This design was run with a modified .lib file in place of the original IHP SG13G2 PDK's. Gate delays, capacitances and power were changed (see the excerpt below), so these are not the results of the original IHP SG13G2. The PDK's .lef, .gds and wire RC files are unchanged.

==> src/rtl/test_mailbox_pkg.sv <==
// Shared types and constants for the test mailbox responder.
// Verdict encoding, register offsets and the default pass code.
package test_mailbox_pkg;

  typedef enum logic [1:0] {
    RUNNING = 2'b00,
    PASS    = 2'b01,
    FAIL    = 2'b10,
    TIMEOUT = 2'b11
  } verdict_t;

  localparam logic [1:0] OFF_TRACE   = 2'd0;
  localparam logic [1:0] OFF_VERDICT = 2'd1;
  localparam logic [1:0] OFF_DEPTH   = 2'd2;
  localparam logic [1:0] OFF_ZERO    = 2'd3;

  localparam logic [7:0] DEFAULT_PASS_CODE = 8'h42;

  localparam int CNT_W = 5;

endpackage

==> src/rtl/mailbox_fifo.sv <==
// Trace byte FIFO for the test mailbox.
// Head output reads as zero while empty; push while full is accepted only with a pop.
module mailbox_fifo
  import test_mailbox_pkg::*;
#(
  parameter int DEPTH = 8
) (
  input  logic             clk,
  input  logic             reset,
  input  logic             push,
  input  logic             pop,
  input  logic [7:0]       din,
  output logic [7:0]       dout,
  output logic [CNT_W-1:0] count,
  output logic             full,
  output logic             empty
);

  localparam int AW = $clog2(DEPTH);

  logic [7:0]    mem [DEPTH];
  logic [AW-1:0] wp;
  logic [AW-1:0] rp;
  logic          do_push;
  logic          do_pop;

  assign full    = (count == CNT_W'(DEPTH));
  assign empty   = (count == '0);
  assign do_pop  = pop && !empty;
  assign do_push = push && (!full || do_pop);
  assign dout    = empty ? 8'h00 : mem[rp];

  always_ff @(posedge clk) begin
    if (reset) begin
      wp    <= '0;
      rp    <= '0;
      count <= '0;
    end else begin
      if (do_push) wp <= wp + 1'b1;
      if (do_pop)  rp <= rp + 1'b1;
      count <= count + CNT_W'(do_push) - CNT_W'(do_pop);
    end
  end

  always_ff @(posedge clk) begin
    if (!reset && do_push) mem[wp] <= din;
  end

endmodule

==> config.mk <==
export PLATFORM = ihp-sg13g2
export DESIGN_NAME = mailbox_fifo
export DESIGN_NICKNAME = d
export VERILOG_FILES = /design/src/rtl/test_mailbox_pkg.sv /design/src/rtl/mailbox_fifo.sv
export SDC_FILE = /design/constraint.sdc
export NUM_CORES = 1
export LEC_CHECK = 0
export ABC_CLOCK_PERIOD_IN_PS = 1200
export BUFFER_PORTS_ARGS = -buffer_cell sg13g2_buf_4
export CAP_MARGIN = 20
export CELL_PAD_IN_SITES_DETAIL_PLACEMENT = 1
export CELL_PAD_IN_SITES_GLOBAL_PLACEMENT = 2
export CORE_MARGIN = 20
export CORE_UTILIZATION = 27
export CTS_CLUSTER_DIAMETER = 50
export DETAILED_ROUTE_END_ITERATION = 8
export HOLD_SLACK_MARGIN = 0.15
export LIB_FILES = /design/modified/sg13g2_stdcell_typ_1p20V_25C.lib
export PLACE_DENSITY = 0.64
export SLEW_MARGIN = 20
export SYNTH_ARGS = -nofsm -noshare
export SYNTH_HDL_FRONTEND = slang
export SYNTH_SLANG_ARGS = --single-unit
==> constraint.sdc <==
create_clock -name clk -period 1.2 [get_ports clk]
set_input_delay 0.24 -clock clk [delete_from_list [all_inputs] [get_ports clk]]
set_output_delay 0.24 -clock clk [all_outputs]
set_load 0.02 [all_outputs]
==> ihp-sg13g2_excerpts/config.mk <==
# Excerpt of ihp-sg13g2/config.mk
# The design's config.mk overrides what is set with ?=.
export DONT_USE_CELLS += \
sg13g2_lgcp_1 \
sg13g2_sighold \
sg13g2_slgcp_1 \
sg13g2_dfrbp_2
export MIN_ROUTING_LAYER    ?= Metal2
export MAX_ROUTING_LAYER    ?= Metal5
==> ihp-sg13g2_excerpts/tech.lef <==
# Excerpt of ihp-sg13g2/lef/sg13g2_tech.lef
LAYER Metal2
  TYPE ROUTING ;
  DIRECTION VERTICAL ;
  PITCH 0.48 ;
  WIDTH 0.20 ;
END Metal2
LAYER Metal3
  TYPE ROUTING ;
  DIRECTION HORIZONTAL ;
  PITCH 0.42 ;
  WIDTH 0.20 ;
END Metal3
LAYER Metal4
  TYPE ROUTING ;
  DIRECTION VERTICAL ;
  PITCH 0.48 ;
  WIDTH 0.20 ;
END Metal4
LAYER Metal5
  TYPE ROUTING ;
  DIRECTION HORIZONTAL ;
  PITCH 0.42 ;
  WIDTH 0.20 ;
END Metal5
# Excerpt of ihp-sg13g2/lef/sg13g2_stdcell.lef
SITE CoreSite
  CLASS CORE ;
  SIZE 0.48 BY 3.78 ;
END CoreSite
==> ihp-sg13g2_excerpts/setRC.tcl <==
# Excerpt of ihp-sg13g2/setRC.tcl
# Resistance in kohm and capacitance in pF, per um of wire. Final timing uses extracted values instead.
set_layer_rc -layer Metal2 -resistance 2.53519E-03 -capacitance 1.69121E-04
set_layer_rc -layer Metal3 -resistance 1.54329E-03 -capacitance 1.82832E-04
set_layer_rc -layer Metal4 -resistance 6.31424E-04 -capacitance 1.66454E-04
set_layer_rc -layer Metal5 -resistance 6.84051E-04 -capacitance 8.57431E-05
set_wire_rc -signal -resistance 2.07259E-03 -capacitance 1.73072E-04
set_wire_rc -clock -resistance 2.48603E-03 -capacitance 1.44812E-04
==> ihp-sg13g2_excerpts/modified/cells.lib <==
/* Modified .lib (not the original IHP SG13G2 values) */
/* An excerpt, not the whole library; the values are the modified ones that the flow read. Cells:
   for some kinds of gate, the type with the most instances after synthesis (run 1). It also covers
   part of the worst setup path after synthesis (run 1). Some of that path's arcs have their delay
   table, with only the index points near the path's slews and loads. Of an arc's conditions, only
   those that set its delay on the path are kept. The other tables are samples, cut to their first
   index points. Other cells, attributes and tables are omitted. */
/* /design/modified/sg13g2_stdcell_typ_1p20V_25C.lib (modified) */
library (sg13g2_stdcell_typ_1p20V_25C) {
  delay_model : table_lookup;
  capacitive_load_unit (1,pf);
  leakage_power_unit : "1pW";
  time_unit : "1ns";
  voltage_unit : "1V";
  nom_voltage : 1.2;
  power_lut_template (POWER_7x7ds1) {
    variable_1 : input_transition_time;
    variable_2 : total_output_net_capacitance;
  }
  lu_table_template (TIMING_DELAY_7x7ds1) {
    variable_1 : input_net_transition;
    variable_2 : total_output_net_capacitance;
  }
  power_lut_template (passive_POWER_7x1ds1) {
    variable_1 : input_transition_time;
  }
  cell (sg13g2_a21oi_1) {
    area : 9.072;
    cell_leakage_power : 41.2117;
    pin (Y) {
      direction : "output";
      function : "!((A1*A2)+B1)";
      timing () {
        related_pin : "A2";
        timing_sense : negative_unate;
        timing_type : combinational;
        cell_rise (TIMING_DELAY_7x7ds1) {
          index_1 ("0.0186, 0.0966, 0.174");
          index_2 ("0.001, 0.0234, 0.039");
          values ( \
            "0.0456048, 0.154754, 0.229742", \
            "0.0689933, 0.182299, 0.257404", \
            "0.0831129, 0.205405, 0.281233" \
          );
        }
      }
    }
    pin (A1) {
      direction : "input";
      capacitance : 0.00295364;
    }
    pin (A2) {
      direction : "input";
      capacitance : 0.0029885;
    }
    pin (B1) {
      direction : "input";
      capacitance : 0.00282072;
    }
  }
  cell (sg13g2_and4_1) {
    area : 14.5152;
    cell_leakage_power : 120.008;
    pin (X) {
      direction : "output";
      function : "(A*B*C*D)";
      timing () {
        related_pin : "A";
        timing_sense : positive_unate;
        timing_type : combinational;
        cell_rise (TIMING_DELAY_7x7ds1) {
          index_1 ("0.0186, 0.0966");
          index_2 ("0.001, 0.0234, 0.039");
          values ( \
            "0.131988, 0.228114, 0.280973", \
            "0.166878, 0.263799, 0.316564" \
          );
        }
      }
    }
    pin (A) {
      direction : "input";
      capacitance : 0.00170623;
    }
    pin (B) {
      direction : "input";
      capacitance : 0.00179697;
    }
    pin (C) {
      direction : "input";
      capacitance : 0.00179366;
    }
    pin (D) {
      direction : "input";
      capacitance : 0.00179939;
    }
  }
  cell (sg13g2_buf_1) {
    area : 7.2576;
    pin (X) {
      direction : "output";
      function : "A";
      timing () {
        related_pin : "A";
        timing_sense : positive_unate;
        timing_type : combinational;
        cell_rise (TIMING_DELAY_7x7ds1) {
          index_1 ("0.0186, 0.0966, 0.174");
          index_2 ("0.039, 0.0648");
          values ( \
            "0.171602, 0.249285", \
            "0.208305, 0.285865", \
            "0.23149, 0.309181" \
          );
        }
      }
    }
    pin (A) {
      direction : "input";
      capacitance : 0.00160701;
    }
  }
  cell (sg13g2_buf_2) {
    area : 9.072;
    pin (X) {
      direction : "output";
      function : "A";
      timing () {
        related_pin : "A";
        timing_sense : positive_unate;
        timing_type : combinational;
        cell_rise (TIMING_DELAY_7x7ds1) {
          index_1 ("0.0186, 0.0966");
          index_2 ("0.001, 0.0468");
          values ( \
            "0.0605538, 0.136298", \
            "0.100989, 0.177901" \
          );
        }
      }
    }
    pin (A) {
      direction : "input";
      capacitance : 0.00185967;
    }
  }
  cell (sg13g2_buf_4) {
    area : 14.5152;
    cell_leakage_power : 212.533;
    pin (X) {
      direction : "output";
      function : "A";
      internal_power () {
        related_pin : "A";
        rise_power (POWER_7x7ds1) {
          index_1 ("0.0186, 0.0966, 0.174");
          index_2 ("0.001, 0.0936");
          values ( \
            "0.0165034, 0.0181327", \
            "0.0162616, 0.0173979", \
            "0.0165156, 0.0171655" \
          );
        }
      }
    }
    pin (A) {
      direction : "input";
      capacitance : 0.00262853;
    }
  }
  cell (sg13g2_dfrbpq_1) {
    area : 48.9888;
    cell_leakage_power : 234.837;
    pin (Q) {
      direction : "output";
      function : "IQ";
      timing () {
        related_pin : "CLK";
        timing_sense : non_unate;
        timing_type : rising_edge;
        cell_rise (TIMING_DELAY_7x7ds1) {
          index_1 ("0.0186, 0.0966, 0.174");
          index_2 ("0.001, 0.0234");
          values ( \
            "0.132865, 0.188323", \
            "0.164801, 0.220747", \
            "0.186619, 0.242462" \
          );
        }
      }
    }
    pin (CLK) {
      direction : "input";
      capacitance : 0.00282507;
      internal_power () {
        rise_power (passive_POWER_7x1ds1) {
          index_1 ("0.0186, 0.0966");
          values ( \
            "0.0130352, 0.0125794" \
          );
        }
      }
    }
    pin (D) {
      direction : "input";
      capacitance : 0.00144801;
    }
    pin (RESET_B) {
      direction : "input";
      capacitance : 0.00518839;
    }
    ff (IQ,IQN) {
      clear : "RESET_B'";
      clocked_on : "CLK";
      next_state : "D";
    }
  }
  cell (sg13g2_inv_1) {
    area : 5.4432;
    cell_leakage_power : 47.8824;
    pin (Y) {
      direction : "output";
      function : "!(A)";
      timing () {
        related_pin : "A";
        timing_sense : negative_unate;
        timing_type : combinational;
        cell_rise (TIMING_DELAY_7x7ds1) {
          index_1 ("0.0186, 0.0966");
          index_2 ("0.001, 0.0234");
          values ( \
            "0.0166574, 0.0687665", \
            "0.0322651, 0.103177" \
          );
        }
      }
    }
    pin (A) {
      direction : "input";
      capacitance : 0.00200722;
    }
  }
  cell (sg13g2_mux2_1) {
    area : 18.144;
    cell_leakage_power : 86.2186;
    pin (X) {
      direction : "output";
      function : "(!S*A0)+(S*A1)";
      internal_power () {
        related_pin : "S";
        rise_power (POWER_7x7ds1) {
          index_1 ("0.0186, 0.0966, 0.174");
          index_2 ("0.001, 0.0234");
          values ( \
            "0.00726142, 0.0075659", \
            "0.00718834, 0.00747738", \
            "0.00716338, 0.00739578" \
          );
        }
      }
    }
    pin (A0) {
      direction : "input";
      capacitance : 0.00241908;
    }
    pin (A1) {
      direction : "input";
      capacitance : 0.00250961;
    }
    pin (S) {
      direction : "input";
      capacitance : 0.00439377;
    }
  }
  cell (sg13g2_mux4_1) {
    area : 38.1024;
    pin (X) {
      direction : "output";
      function : "(A0*(!S0*!S1))+(A1*(S0*!S1))+(A2*(!S0*S1))+(A3*(S0*S1))";
      timing () {
        related_pin : "S1";
        timing_sense : positive_unate;
        timing_type : combinational;
        when : "(!A1 * A3 * S0)";
        cell_rise (TIMING_DELAY_7x7ds1) {
          index_1 ("0.174, 0.3294");
          index_2 ("0.001, 0.0234");
          values ( \
            "0.0853661, 0.141395", \
            "0.10483, 0.16315" \
          );
        }
      }
    }
    pin (A0) {
      direction : "input";
      capacitance : 0.00242069;
    }
    pin (A1) {
      direction : "input";
      capacitance : 0.00240097;
    }
    pin (A2) {
      direction : "input";
      capacitance : 0.00241951;
    }
    pin (A3) {
      direction : "input";
      capacitance : 0.00247324;
    }
    pin (S0) {
      direction : "input";
      capacitance : 0.00717644;
    }
    pin (S1) {
      direction : "input";
      capacitance : 0.0043657;
    }
  }
  cell (sg13g2_nand2b_1) {
    area : 9.072;
    cell_leakage_power : 50.161;
    pin (Y) {
      direction : "output";
      function : "!(!A_N*B)";
      timing () {
        related_pin : "B";
        timing_sense : negative_unate;
        timing_type : combinational;
        cell_fall (TIMING_DELAY_7x7ds1) {
          index_1 ("0.0186, 0.0966");
          index_2 ("0.001, 0.0234, 0.039");
          values ( \
            "0.0359626, 0.125881, 0.186639", \
            "0.0581106, 0.159568, 0.221205" \
          );
        }
      }
    }
    pin (A_N) {
      direction : "input";
      capacitance : 0.00213007;
    }
    pin (B) {
      direction : "input";
      capacitance : 0.0028741;
    }
  }
  cell (sg13g2_nor2_1) {
    area : 7.2576;
    cell_leakage_power : 56.388;
    pin (Y) {
      direction : "output";
      function : "!(A+B)";
      timing () {
        related_pin : "A";
        timing_sense : negative_unate;
        timing_type : combinational;
        cell_rise (TIMING_DELAY_7x7ds1) {
          index_1 ("0.0186, 0.0966");
          index_2 ("0.001, 0.0234");
          values ( \
            "0.0352362, 0.14525", \
            "0.0551129, 0.171394" \
          );
        }
      }
    }
    pin (A) {
      direction : "input";
      capacitance : 0.00249336;
    }
    pin (B) {
      direction : "input";
      capacitance : 0.00239363;
    }
  }
  cell (sg13g2_o21ai_1) {
    area : 9.072;
    cell_leakage_power : 46.8568;
    pin (Y) {
      direction : "output";
      function : "!((A1+A2)*B1)";
      timing () {
        related_pin : "A1";
        timing_sense : negative_unate;
        timing_type : combinational;
        cell_rise (TIMING_DELAY_7x7ds1) {
          index_1 ("0.0186, 0.0966");
          index_2 ("0.001, 0.0234, 0.039");
          values ( \
            "0.0721888, 0.241517, 0.357463", \
            "0.102976, 0.276515, 0.392766" \
          );
        }
      }
    }
    pin (A1) {
      direction : "input";
      capacitance : 0.00306811;
    }
    pin (A2) {
      direction : "input";
      capacitance : 0.00303995;
    }
    pin (B1) {
      direction : "input";
      capacitance : 0.00292076;
    }
  }
  cell (sg13g2_or3_1) {
    area : 12.7008;
    cell_leakage_power : 73.1538;
    pin (X) {
      direction : "output";
      function : "(A+B+C)";
      timing () {
        related_pin : "A";
        timing_sense : positive_unate;
        timing_type : combinational;
        cell_rise (TIMING_DELAY_7x7ds1) {
          index_1 ("0.0186, 0.0966");
          index_2 ("0.001, 0.0234, 0.039");
          values ( \
            "0.0438984, 0.089894, 0.119617", \
            "0.0717006, 0.117964, 0.14766" \
          );
        }
      }
    }
    pin (A) {
      direction : "input";
      capacitance : 0.0018419;
    }
    pin (B) {
      direction : "input";
      capacitance : 0.00179462;
    }
    pin (C) {
      direction : "input";
      capacitance : 0.00170619;
    }
  }
  cell (sg13g2_tiehi) {
    area : 7.2576;
    cell_leakage_power : 26.7104;
    pin (L_HI) {
      direction : "output";
      function : "1";
    }
  }
  cell (sg13g2_xnor2_1) {
    area : 14.5152;
    cell_leakage_power : 134.389;
    pin (Y) {
      direction : "output";
      function : "!(A^B)";
      timing () {
        related_pin : "A";
        timing_sense : non_unate;
        timing_type : combinational;
        cell_rise (TIMING_DELAY_7x7ds1) {
          index_1 ("0.0186, 0.0966");
          index_2 ("0.001, 0.0234");
          values ( \
            "0.0516763, 0.177094", \
            "0.0778409, 0.207654" \
          );
        }
      }
    }
    pin (A) {
      direction : "input";
      capacitance : 0.00517205;
    }
    pin (B) {
      direction : "input";
      capacitance : 0.00468125;
    }
  }
}
# results with the modified .lib
* Word-level counts from Yosys, hierarchy flattened
Memories as Yosys holds them, arrays and structs flattened. A register that Yosys moved wholly into a read port is not among the register bits.
Cells that the tools add are included.
** Operators by class
- Add/subtract/negate cells :: 4
- $mul :: 0
- Divide/modulo/power cells :: 0
- $lt $le $gt $ge :: 0
- Equality and inequality tests :: 1
- Shift operators :: 0
- Mux-type cells :: 5
- Bitwise gates (word level) :: 0
- Reductions and logical operators :: 8
** Operators by type and width (count)
- 2-to-1 mux 8 bit :: 1
- adder 3 x 1 -> 3 bit, second input constant :: 2
- 2-to-1 mux 3 bit :: 2
- adder 5 x 1 -> 5 bit :: 1
- == test 5 x 4 -> 1 bit, second input constant :: 1
- zero test 5 bit :: 1
- subtractor 5 x 1 -> 5 bit :: 1
- logical AND 1 bit :: 3
- zero test 1 bit :: 3
- 2-to-1 mux 1 bit :: 2
- logical OR 1 bit :: 1
** Word-level totals
- Register bits after elaboration :: 11
- Bits in latches :: 0
- RAM bits :: 64
- Bits in read-only memories :: 0
- Input bits :: 12
- Output and inout port bits :: 15
- Logic and storage cells :: 22
- Memories :: 1
** Memory list
- mem :: depth 8, width 8, read ports 1, clocked after Yosys merged registers in 1, wr ports 1, RTL line mailbox_fifo.sv:21 : logic [7:0] mem [DEPTH];

* Longest topological paths before layout
Gate-level depths: netlist (run 1).
- Word-level depth :: 8
- Mapped depth :: 7
- Mapped depth without buffers :: 4

* Least setup slack after synthesis (run 1)
OpenSTA, ideal clock, no wires.
- Path kind :: reg-to-output
- From :: register (tool-made name)
- To :: output port dout[5]
- Arrival :: 0.728 ns
- Data required time :: 0.960 ns
- Setup slack :: 0.232 ns
- Stages on the path, launching flop included :: 6
- Buffers on the path :: 2
- Cell sequence :: dfrbpq_1 -> buf_2 -> buf_1 -> mux4_1 -> nand2b_1 -> a21oi_1
** RTL lines
- to (decl) :: RTL line mailbox_fifo.sv:13 : output logic [7:0] dout,

* Cells and area after synthesis (run 1), for the excerpt's cell types
** Instances and area
- dfrbpq_1 :: count 78, total area 3821.1 µm²
- mux2_1 :: count 64, total area 1161.2 µm²
- a21oi_1 :: count 17, total area 154.2 µm²
- mux4_1 :: count 16, total area 609.6 µm²
- buf_4 :: count 12, total area 174.2 µm²
- nand2b_1 :: count 12, total area 108.9 µm²
- nor2_1 :: count 10, total area 72.6 µm²
- inv_1 :: count 10, total area 54.4 µm²
- o21ai_1 :: count 8, total area 72.6 µm²
- buf_1 :: count 4, total area 29.0 µm²
- or3_1 :: count 3, total area 38.1 µm²
- buf_2 :: count 3, total area 27.2 µm²
- xnor2_1 :: count 2, total area 29.0 µm²
- and4_1 :: count 1, total area 14.5 µm²
- tiehi :: count 1, total area 7.3 µm²
- other types (20) :: count 57, total area 807.4 µm²
- all cells :: count 298, total area 7181.4 µm²

* Slew, load and delay along the worst setup path after synthesis (run 1)
OpenSTA, ideal clock, no wires.
** Launch
- Path kind :: reg-to-output
- Clock arrival at the launching flip-flop :: 0.0000 ns
** Arc by arc
- dfrbpq_1 :: timing arc CLK -> Q, edge in and out rise -> rise, input slew 0.0000 ns, output load 0.0019 pF, cell delay 0.1274 ns, arrival at the output 0.1274 ns
- buf_2 :: timing arc A -> X, edge in and out rise -> rise, input slew 0.0175 ns, output load 0.0281 pF, cell delay 0.1048 ns, arrival at the output 0.2322 ns
- buf_1 :: timing arc A -> X, edge in and out rise -> rise, input slew 0.0731 ns, output load 0.0441 pF, cell delay 0.2127 ns, arrival at the output 0.4450 ns
- mux4_1 :: timing arc S1 -> X, edge in and out rise -> rise, input slew 0.2024 ns, output load 0.0030 pF, cell delay 0.0939 ns, arrival at the output 0.5389 ns
- nand2b_1 :: timing arc B -> Y, edge in and out rise -> fall, input slew 0.0264 ns, output load 0.0029 pF, cell delay 0.0461 ns, arrival at the output 0.5850 ns
- a21oi_1 :: timing arc A2 -> Y, edge in and out fall -> rise, input slew 0.0332 ns, output load 0.0200 pF, cell delay 0.1432 ns, arrival at the output 0.7282 ns
** At the end point
- Arrival :: 0.7282 ns
- Data required time :: 0.9600 ns
- Setup slack :: 0.2318 ns

# results with the modified .lib
==> results by group, run 1 <==
Global routing
  • First-pass GRT wire length: 19800 µm
  • GRT overflow: 0
  • GRT Util Overall: 0.0434
  • Initial antenna violation count: 0
  • Vias in the first global route: 2764
  • Largest net degree at the start of global routing: 17

Cells and area
  • Proportion of layout cells with a drive suffix above 1: 0.206
  • Layout fillers: 1707
  • Final Cell Area: 0.00911 mm²
  • Finished Core Util: 0.353
  • Area of the multi-input gates: 0.00283 mm²
  • Commonest non-fill, non-tap cells in the layout: 78 x tiehi, 71 x dfrbpq_1, 64 x mux2_1
  • Area Growth Syn to Fin: 26.8%
  • Layout Nets: 454
  • Sequential standard cell area: 0.00383 mm²
  • Commonest non-fill, non-tap cell in the layout: tiehi
  • Number of diodes: 0

Worst setup path
  • Slowest library cell on the worst path: dfrbpq_2
  • Critical path type: reg -> out
  • CP peak stage delay: 0.23 ns
  • Most used cell, CP: buf_8
  • Cells along the critical path: buf_8 > mux4_1 > nand2b_1 > a21oi_2 > buf_8
  • Reg2Reg Capture Point: mem[1][2]$_DFFE_PP_
  • RR Startpoint: count[0]$_SDFF_PP0_
  • Crit Path Max Fanout: 6
  • R2R setup slack: 0.10 ns
  • Startpoint types: register
  • Crit path to: dout[2]
  • Worst path required time: 0.96 ns
  • WP data arrival: 0.98 ns
  • Worst R2R Path Depth: 6
  • Crit. End Element: primary output

Power
  • Sequential share of power: 0.589
  • Peak supply drop: 10.9 mV
  • Leak Pwr: 504 nW
  • Sw Ratio: 0.144
  • Clk pwr share: 0.317
  • Power per cell area: 913 mW/mm²
  • Sw Pwr: 1.20 mW
  • P_int: 7.12 mW
  • Gate power share: 0.094

Place
  • Pre-CTS setup slack: 0.0421 ns
  • Routability Congestion: 0.474
  • Post-DP HPWL: 9660 µm
  • PortBufs: 26
  • Area of placed instances: 0.00786 mm²

Clock tree
  • Number of CTS-inserted buffers: 17
  • # clock sinks: 78
  • Root Driver: buf_8
  • Worst-skew pair later-pin latency: 0.28 ns
  • Clock slew at reported path FFs: 0.03 ns
  • Deepest clock path buffer count: 2
  • CTS tree: built
  • H-tree depth: 4

Timing
  • Max-fanout violation count: 1
  • PnR worst setup slack: -0.0174 ns
  • Final Hold Fails: 0
  • Slew margin rel.: 0.913
  • # setup viols final: 6
  • Minimum hold slack: 0.203 ns
  • Final period util: 1.01
  • Fin crit period: 1.22 ns
  • Max Slew Vio Count: 0
  • FMAX: 821 MHz
  • RSZ-0062 raised after global routing: true
  • Slew @ Worst Pin: 0.218 ns
  • Skew final: 0.00294 ns
  • Setup_tns: -0.0528 ns

Synth
  • Sequential fraction of the synthesis area: 0.532
  • Number of distinct library cells after synthesis: 35
  • Post-Syn Area: 0.00718 mm²
  • Ys Warns: 1
  • Avg Inst Size Synth: 24.1 µm²
  • #FFs+latches synth: 78
  • Mapped Cells: 298
  • Synth Flop Type: dfrbpq_1

Status
  • Failing checks: max-fanout violations, negative setup slack
  • Run status: complete, but fails checks

Die
  • Die Width: 203 µm
  • Num rows: 42
  • Full die area: 0.0412 mm²
  • Die Ht: 203 µm
  • CORE AREA: 0.0258 mm²
  • Initial core utilization: 0.278
  • Tapcell Cnt: 0
  • Ports: 27

Route
  • Drt pass-1 iters: 4
  • Via/cell ratio: 5.57
  • DRT iter0 DRCs: 109
  • DRT Wirelength: 13000 µm
  • DR DRC count: 0
  • DRT antenna net count: 0
  • Via count: 2461
  • Avg WL per Cell: 29.4 µm

Job
  • Maxcap violations: 0

Worst hold path
  • Hold Path Class: in -> reg
==> synthesized netlist by cell type, types with 2 or more instances <==
cell / number / area, µm²
nor2_1: 10 / 72.6
nor4_2: 4 / 87.1
a21oi_1: 17 / 154
nand2b_1: 12 / 109
nor3_1: 4 / 36.3
xnor2_1: 2 / 29.0
nand4_1: 5 / 54.4
nor4_1: 4 / 43.5
nor2b_1: 2 / 18.1
mux2_1: 64 / 1160
buf_2: 3 / 27.2
inv_1: 10 / 54.4
buf_1: 4 / 29.0
nand3b_1: 3 / 38.1
mux4_1: 16 / 610
or3_1: 3 / 38.1
buf_8: 11 / 259
buf_4: 12 / 174
o21ai_1: 8 / 72.6
dfrbpq_1: 78 / 3820
nand2_1: 12 / 87.1
==> flip-flops by register name, indices dropped and copies added (netlist names), named ones only <==
name / cells
count: 5
mem: 64
rp: 3
wp: 3
==> cell families after synthesis <==
kind of cell,synth area share
mux,0.247
flops,0.532
other cells,0.00101
buf+inv,0.0821
compound gates,0.0376
xor+xnor,0.00606
simple gates,0.0945
==> timing repair <==
action	CTS	global route
hold endpoints to repair	63	0
pin swaps	8	5
setup buffers	4	5
hold buffers	9	0
setup endpoints to repair	10	9
gates resized for setup	39	8
==> layer usage <==
layer	routed length, µm	track usage	up-vias
Metal5	0	0	-
Metal4	19	0	0
Metal3	5400	0.0668	4
Metal2	7590	0.112	1103
Metal1	-	-	1354
==> power groups by stage <==
| stage | Sequential [mW] | Combinational (mW) | Clock, mW |
|---|---|---|---|
| after floorplan | 4.87 | 0.548 | 0 |
| after global placement | 4.93 | 0.652 | 0 |
| after detailed placement | 4.94 | 0.662 | 0 |
| after CTS | 4.91 | 0.774 | 2.70 |
| after global routing | 4.93 | 0.848 | 2.79 |
| final | 4.90 | 0.780 | 2.64 |
==> worst min path at each step <==
stage	from	to	slack (ns)	cells after the start
3_5_place_dp	mem[4][3]$_DFFE_PP_	mem[4][3]$_DFFE_PP_	0.24	1
6_report	push	count[0]$_SDFF_PP0_	0.20	3
3_3_place_gp	mem[3][6]$_DFFE_PP_	mem[3][6]$_DFFE_PP_	0.24	1
2_1_floorplan	mem[5][0]$_DFFE_PP_	mem[5][0]$_DFFE_PP_	0.23	1
5_1_grt	push	count[0]$_SDFF_PP0_	0.19	3
4_1_cts	push	count[0]$_SDFF_PP0_	0.19	3
==> area by class of cell <==
class	instances	share of cell area
inverters	10	0.00598
clock buffers	19	0.0855
repair buffers	79	0.115
flip-flops and latches	78	0.421
multi-input cells	178	0.311
tie cells	78	0.0622
==> stage by stage <==
stage	power, mW	instances
floorplan	5.42	375
global placement	5.58	405
detailed placement	5.60	405
CTS	8.38	437
global route	8.57	442
finish	8.31	442
==> worst max-delay path, delay by kind of cell (launching register included) <==
family,cells,cell delay [ns]
DFF,1,0.23
buffers and inverters,2,0.22
muxes,1,0.16
AOI/OAI and AO/OA,1,0.06
and+or+nand+nor,1,0.05
No activity file was read; power rests on OpenSTA's default activity.
==> run 2, diff against run 1 <==
- ABC_AREA: not set -> 1
- PLACE_DENSITY: 0.64 -> 0.69
# results with the modified .lib
==> run 2 against run 1 <==
  * Critical path type unchanged
  * Largest cell class unchanged
  * The run still ends with max-fanout violations, negative setup slack unresolved
  * Routed wire length grew 6.1%
  * Sequential power grew 4.3%
  * Non-clock buffer count grew 13
  * Hold slack gained 0.0089 ns
  * Highest routed layer unchanged
==> results by group, run 2 <==
Worst hold path
  • Hold Path Class: in -> reg
  • Hold_sp: push
  • Hold EP: wp[0]$_SDFFE_PP0P_
  • Hold path depth: 4

Die
  • Initial core utilization: 0.280
  • Full die area: 0.0402 mm²
  • Num rows: 41
  • Die Width: 200 µm
  • Ports: 27
  • Die Ht: 200 µm
  • CORE AREA: 0.0248 mm²
  • Tapcell Cnt: 0

Place
  • Post-DP HPWL: 10800 µm
  • Placed insts: 550
  • PortBufs: 26
  • Routability Congestion: 0.465

Power
  • Pwr Total: 9.79 mW
  • Leak Pwr: 461 nW
  • Sw Pwr: 1.98 mW
  • Peak supply drop: 9.78 mV
  • Gate power share: 0.209
  • Clk pwr share: 0.269
  • Sw Ratio: 0.202
  • Power per cell area: 1060 mW/mm²
  • P_int: 7.81 mW
  • Sequential share of power: 0.522

Synth
  • Mapped Cells: 427
  • Compound-gate portion of the synthesized area: 0.173
  • Xor and xnor area share after synthesis: 0.00209
  • Cell taking the most area after synthesis: dfrbpq_1
  • Number of distinct library cells after synthesis: 29
  • Synth top area cells: dfrbpq_1 55%, a21oi_1 9.5%, nor2_1 6.9%
  • Avg Inst Size Synth: 16.3 µm²
  • Main combinational cell family by area after synthesis: compound AO/OA/AOI/OAI gates
  • Simple-gate share of the synthesized area: 0.172
  • Multiplexer share of the synthesized area: 0.0209
  • Sequential fraction of the synthesis area: 0.549
  • Ys Warns: 1
  • Yosys top cell area share: 0.549
  • Post-Syn Area: 0.00695 mm²
  • Most instantiated cells after synthesis: 78 x dfrbpq_1, 73 x a21oi_1, 66 x nor2_1
  • #FFs+latches synth: 78
  • Synth Flop Type: dfrbpq_1
  • Count leader, synth: dfrbpq_1

Cells and area
  • Area Growth Syn to Fin: 33.4%
  • Proportion of layout cells with a drive suffix above 1: 0.195
  • Commonest non-fill, non-tap cells in the layout: 78 x tiehi, 73 x dfrbpq_1, 72 x a21oi_1
  • Final Instance Count excl. Fillers: 590
  • Area of the multi-input gates: 0.00260 mm²
  • Top reg by flops: mem
  • Number of diodes: 0
  • Commonest non-fill, non-tap cell in the layout: tiehi
  • Sequential standard cell area: 0.00383 mm²
  • Max reg flops: 64
  • Layout fillers: 1764
  • Regs by FF count: mem x64, count x5
  • Layout Nets: 602

Timing
  • RSZ-0062 raised after global routing: true
  • Max-fanout violation count: 1
  • FMAX: 720 MHz
  • Setup_tns: -1.02 ns
  • Fin crit period: 1.39 ns
  • Max Slew Vio Count: 0
  • # setup viols final: 8
  • PnR worst setup slack: -0.188 ns
  • Final period util: 1.16
  • Skew final: 0.0105 ns
  • Slew @ Worst Pin: 0.216 ns
  • Final Hold Fails: 0
  • Slew margin rel.: 0.914

Route
  • Avg WL per Cell: 23.4 µm
  • DR DRC count: 0
  • DRT antenna net count: 0
  • Metal2 wire length: 7540 µm
  • DRT iter0 DRCs: 136
  • DRT Wirelength: 13800 µm
  • Metal3 WL: 6180 µm
  • Via/cell ratio: 5.27
  • Metal4 wire len: 78 µm
  • Via count: 3111
  • Drt pass-1 iters: 4

Clock tree
  • H-tree depth: 4
  • Deepest clock path buffer count: 2
  • CTS tree: built
  • Number of CTS-inserted buffers: 17
  • # clock sinks: 78
  • Worst-skew pair later-pin latency: 0.29 ns
  • Root Driver: buf_8
  • Clock slew at reported path FFs: 0.03 ns

Worst setup path
  • Crit Path Max Fanout: 5
  • Startpoint types: register
  • Critical path type: reg -> out
  • Worst path required time: 0.96 ns
  • Crit. End Element: primary output
  • Total stage count of the critical path: 6
  • Critical path's top delay family: compound AO/OA/AOI/OAI gates
  • WP data arrival: 1.15 ns
  • Bufs and invs on worst path: 2
  • CP peak stage delay: 0.19 ns
  • R2R setup slack: 0.09 ns
  • Worst R2R Path Depth: 12
  • Slowest library cell on the worst path: a221oi_1
  • Reg2Reg Capture Point: mem[7][0]$_DFFE_PP_
  • RR Startpoint: count[4]$_SDFF_PP0_
  • Cells along the critical path: buf_1 > nand2_1 > o21ai_1 > a21oi_1 > a221oi_1 > buf_4

Global routing
  • Metal4 usage: 0
  • Vias in the first global route: 3512
  • Metal2 track demand over resource: 0.119
  • First-pass GRT wire length: 21900 µm
  • GRT overflow: 0
  • GRT Metal3 Usage: 0.0811
  • Largest net degree at the start of global routing: 17
  • GRT Util Overall: 0.0491
  • Global routing's busiest layer: Metal2
  • Initial antenna violation count: 0

Status
  • Run status: complete, but fails checks
  • Failing checks: max-fanout violations, negative setup slack

Job
  • Maxcap violations: 0
==> run 2: cell types whose count changed after synthesis, sizes merged, moves of 21 or more <==
cell   previous run  this run
nor2             11        71
a21oi            18        75
mux2             64         8
inv              10        50
o21ai             8        33
nand2            12        33
==> run 2: cell families (layout without fill, tap and decap cells) <==
kind of cell    Yosys count  after routing
xor+xnor                  1              1
other cells               1             78
flops                    78             78
mux                       8              8
compound gates          125            125
simple gates            139            139
buf+inv                  75            161
==> run 2: tightest hold or removal path, stage by stage <==
cell and delay, ns:
buf_4 0.07, nor2b_2 0.07, nor2_1 0.04, nor3_1 0.03
==> run 2: layout make-up <==
type / count / share of cell area
Clock buffer: 19 / 0.0839
Sequential cell: 78 / 0.413
Tie cell: 78 / 0.0610
Inverter: 50 / 0.0307
Timing Repair Buffer: 92 / 0.132
Multi-Input combinational cell: 273 / 0.280
==> run 2: power by group through the flow <==
stage | clock, mW | combinational [mW] | sequential [mW]
final | 2.64 | 2.04 | 5.11
after detailed placement | 0 | 1.83 | 5.15
after global placement | 0 | 1.77 | 5.14
after CTS | 2.70 | 1.99 | 5.12
after global routing | 2.82 | 2.28 | 5.16
after floorplan | 0 | 1.13 | 5.11
==> run 2: timing repair <==
action                                  in CTS  in global routing
hold buffers                                 9                  0
endpoints found under the hold margin       28                  0
pin swaps                                   14                 14
setup buffers                                6                  6
resized for setup                           28                 20
endpoints found under the setup margin       9                 16
gates cloned                                 0                  0
==> run 2: how the worst max path moves through the flow <==
stage,to,slack (ns),startpoint
2_1_floorplan,dout[0],0.18,register
3_3_place_gp,dout[4],0.03,register
3_5_place_dp,dout[4],0.007,register
4_1_cts,dout[4],-0.19,register
5_1_grt,dout[1],-0.30,register
6_report,dout[3],-0.19,register
==> run 2: routing by layer <==
metal,share of wire,vias to the layer above
Metal1,-,1730
Metal2,0.55,1366
Metal4,0.0057,0
Metal5,0,-
Metal3,0.45,15
==> run 2: per-stage QoR <==
stage / hold WS, ns / area, µm² / utilization / setup WS (ns)
finish: 0.212 / 9280 / 0.373 / -0.188
global route: 0.211 / 9280 / 0.373 / -0.305
CTS: 0.199 / 9120 / 0.367 / -0.187
detailed placement: 0.240 / 7960 / 0.320 / 0.00680
global placement: 0.236 / 7960 / 0.320 / 0.0313
floorplan: 0.220 / 7510 / - / 0.179
==> run 3, diff against run 2 <==
- ABC_AREA: 1 -> 0
- CORE_UTILIZATION: 27 -> 35
- PLACE_DENSITY: 0.69 -> 0.77
# results with the modified .lib
==> run 3 against run 2 <==
  * Non-clock buffer count fell by 13
  * Cell count fell by 25%
  * Fmax rose by 15%
  * Clock power barely moved
  * Die area fell by 16%
  * Worst setup slack improved by 0.18 ns
  * Utilization rose by 8.6 points
  * Combinational power fell by 61%
  * Critical endpoint is now dout[7]
  * Sequential cell count did not move
  * The run still ends with max-fanout violations, negative setup slack unresolved
==> results by group, run 3 (synthesized netlist as in run 1, its figures left out) <==
Power
  • Sw Pwr: 1.22 mW
  • Gate power share: 0.096
  • Clk pwr share: 0.317
  • Sequential share of power: 0.587
  • P_int: 7.13 mW
  • Leak Pwr: 336 nW
  • Pwr Total: 8.35 mW
  • Peak supply drop: 8.30 mV
  • Power per cell area: 908 mW/mm²
  • Sw Ratio: 0.146

Route
  • Avg WL per Cell: 28.6 µm
  • DRT Wirelength: 12600 µm
  • DRT antenna net count: 0
  • Drt pass-1 iters: 4
  • Max Used Layer: Metal4
  • Metal3 WL: 5560 µm
  • DRT iter0 DRCs: 82
  • Metal4 wire len: 27 µm
  • Via/cell ratio: 5.64
  • DR DRC count: 0
  • Metal2 wire length: 7060 µm
  • Via count: 2494

Cells and area
  • Final Instance Count excl. Fillers: 442
  • Max reg flops: 64
  • Proportion of layout cells with a drive suffix above 1: 0.210
  • Commonest non-fill, non-tap cell in the layout: tiehi
  • Top reg by flops: mem
  • Number of diodes: 0
  • Regs by FF count: mem x64, count x5
  • Layout Nets: 454
  • Layout fillers: 1233
  • Finished Core Util: 0.460
  • Area Growth Syn to Fin: 28.0%
  • Commonest non-fill, non-tap cells in the layout: 78 x tiehi, 73 x dfrbpq_1, 64 x mux2_1

Die
  • Die Ht: 183 µm
  • Tapcell Cnt: 0
  • Num rows: 37
  • CORE AREA: 0.0200 mm²
  • Full die area: 0.0336 mm²
  • Ports: 27
  • Die Width: 183 µm
  • Initial core utilization: 0.359

Global routing
  • GRT overflow: 0
  • Vias in the first global route: 2809
  • GRT Util Overall: 0.0536
  • Largest net degree at the start of global routing: 17
  • First-pass GRT wire length: 19800 µm
  • Initial antenna violation count: 0

Timing
  • PnR worst setup slack: -0.0111 ns
  • FMAX: 826 MHz
  • Max Slew Vio Count: 0
  • RSZ-0062 raised after global routing: true
  • # setup viols final: 1
  • Fin crit period: 1.21 ns
  • Slew @ Worst Pin: 0.170 ns
  • Final Hold Fails: 0
  • Skew final: 0.00455 ns
  • Final period util: 1.01
  • Max-fanout violation count: 1
  • Slew margin rel.: 0.932

Worst setup path
  • Crit Path Max Fanout: 5
  • Critical path type: reg -> out
  • Crit. End Element: primary output
  • Startpoint types: register
  • WP data arrival: 0.97 ns
  • Worst path required time: 0.96 ns

Clock tree
  • Clock slew at reported path FFs: 0.03 ns
  • # clock sinks: 78
  • Root Driver: buf_8
  • CTS tree: built
  • Deepest clock path buffer count: 2
  • Number of CTS-inserted buffers: 17
  • H-tree depth: 4
  • Worst-skew pair later-pin latency: 0.28 ns

Place
  • Pre-CTS setup slack: 0.0745 ns
  • Placed insts: 400
  • PortBufs: 26
  • Post-DP HPWL: 9110 µm
  • Routability Congestion: 0.479

Job
  • Maxcap violations: 0

Worst hold path
  • Hold Path Class: in -> reg

Status
  • Run status: complete, but fails checks
  • Failing checks: max-fanout violations, negative setup slack
## run 3: cell count changes in the layout (fill, tap and decap cells not counted), moves of 11 or more
cell / change
mux2_1: +56
nor2_1: -54
a21oi_1: -63
inv_1: -35
o21ai_1: -25
mux4_1: +16
buf_2: -11
nand2_1: -19
## run 3: layer usage
layer   global-route usage  vias up
Metal1                   -     1350
Metal3              0.0837       10
Metal5                   0        -
Metal4                   0        0
Metal2               0.137     1134
## run 3: final cells by class
class	instances	area (µm²)	share of cell area
clock buffer	19	778	0.0846
sequential	78	3830	0.417
multi-input combinational	178	2830	0.308
timing repair buffer	79	1130	0.123
inverter	10	54.4	0.00592
tie	78	566	0.0616
## run 3: metrics by stage
step / cell area (µm²) / hold WS [ns] / TNS [ns]
2_1_floorplan: 7740 / 0.232 / 0
3_3_place_gp: 7820 / 0.239 / 0
3_5_place_dp: 7820 / 0.241 / 0
4_1_cts: 9070 / 0.179 / -0.120
5_1_grt: 9200 / 0.208 / -0.255
6_report: 9200 / 0.190 / -0.0111
## run 3: power groups by stage
stage	combinational, mW	sequential, mW	clock [mW]
2_1_floorplan	0.548	4.87	0
3_3_place_gp	0.642	4.94	0
3_5_place_dp	0.656	4.94	0
5_1_grt	0.872	4.93	2.79
4_1_cts	0.787	4.91	2.68
6_report	0.802	4.90	2.65
## run 3: what timing repair did
item	CTS	global route
pin swaps	7	5
setup endpoints to repair	10	35
hold endpoints to repair	54	0
gates resized for setup	47	11
setup buffers	7	7
hold buffers	9	0
## run 3: worst max-delay path, stage by stage (launching register included)
cell and delay (ns):
dfrbpq_2 0.19, buf_1 0.10, mux4_1 0.13, nand2b_1 0.08, a21oi_2 0.09, buf_8 0.10
## run 3: final timing paths
path                             from  slack [ns]  cells after the start             endpoint
setup / recovery             register       -0.01                      5              dout[7]
hold / removal                   push        0.19                      3  count[0]$_SDFF_PP0_
setup reg to reg  count[0]$_SDFF_PP0_        0.16                      7  count[3]$_SDFF_PP0_
hold reg to reg   mem[4][3]$_DFFE_PP_        0.25                      1  mem[4][3]$_DFFE_PP_
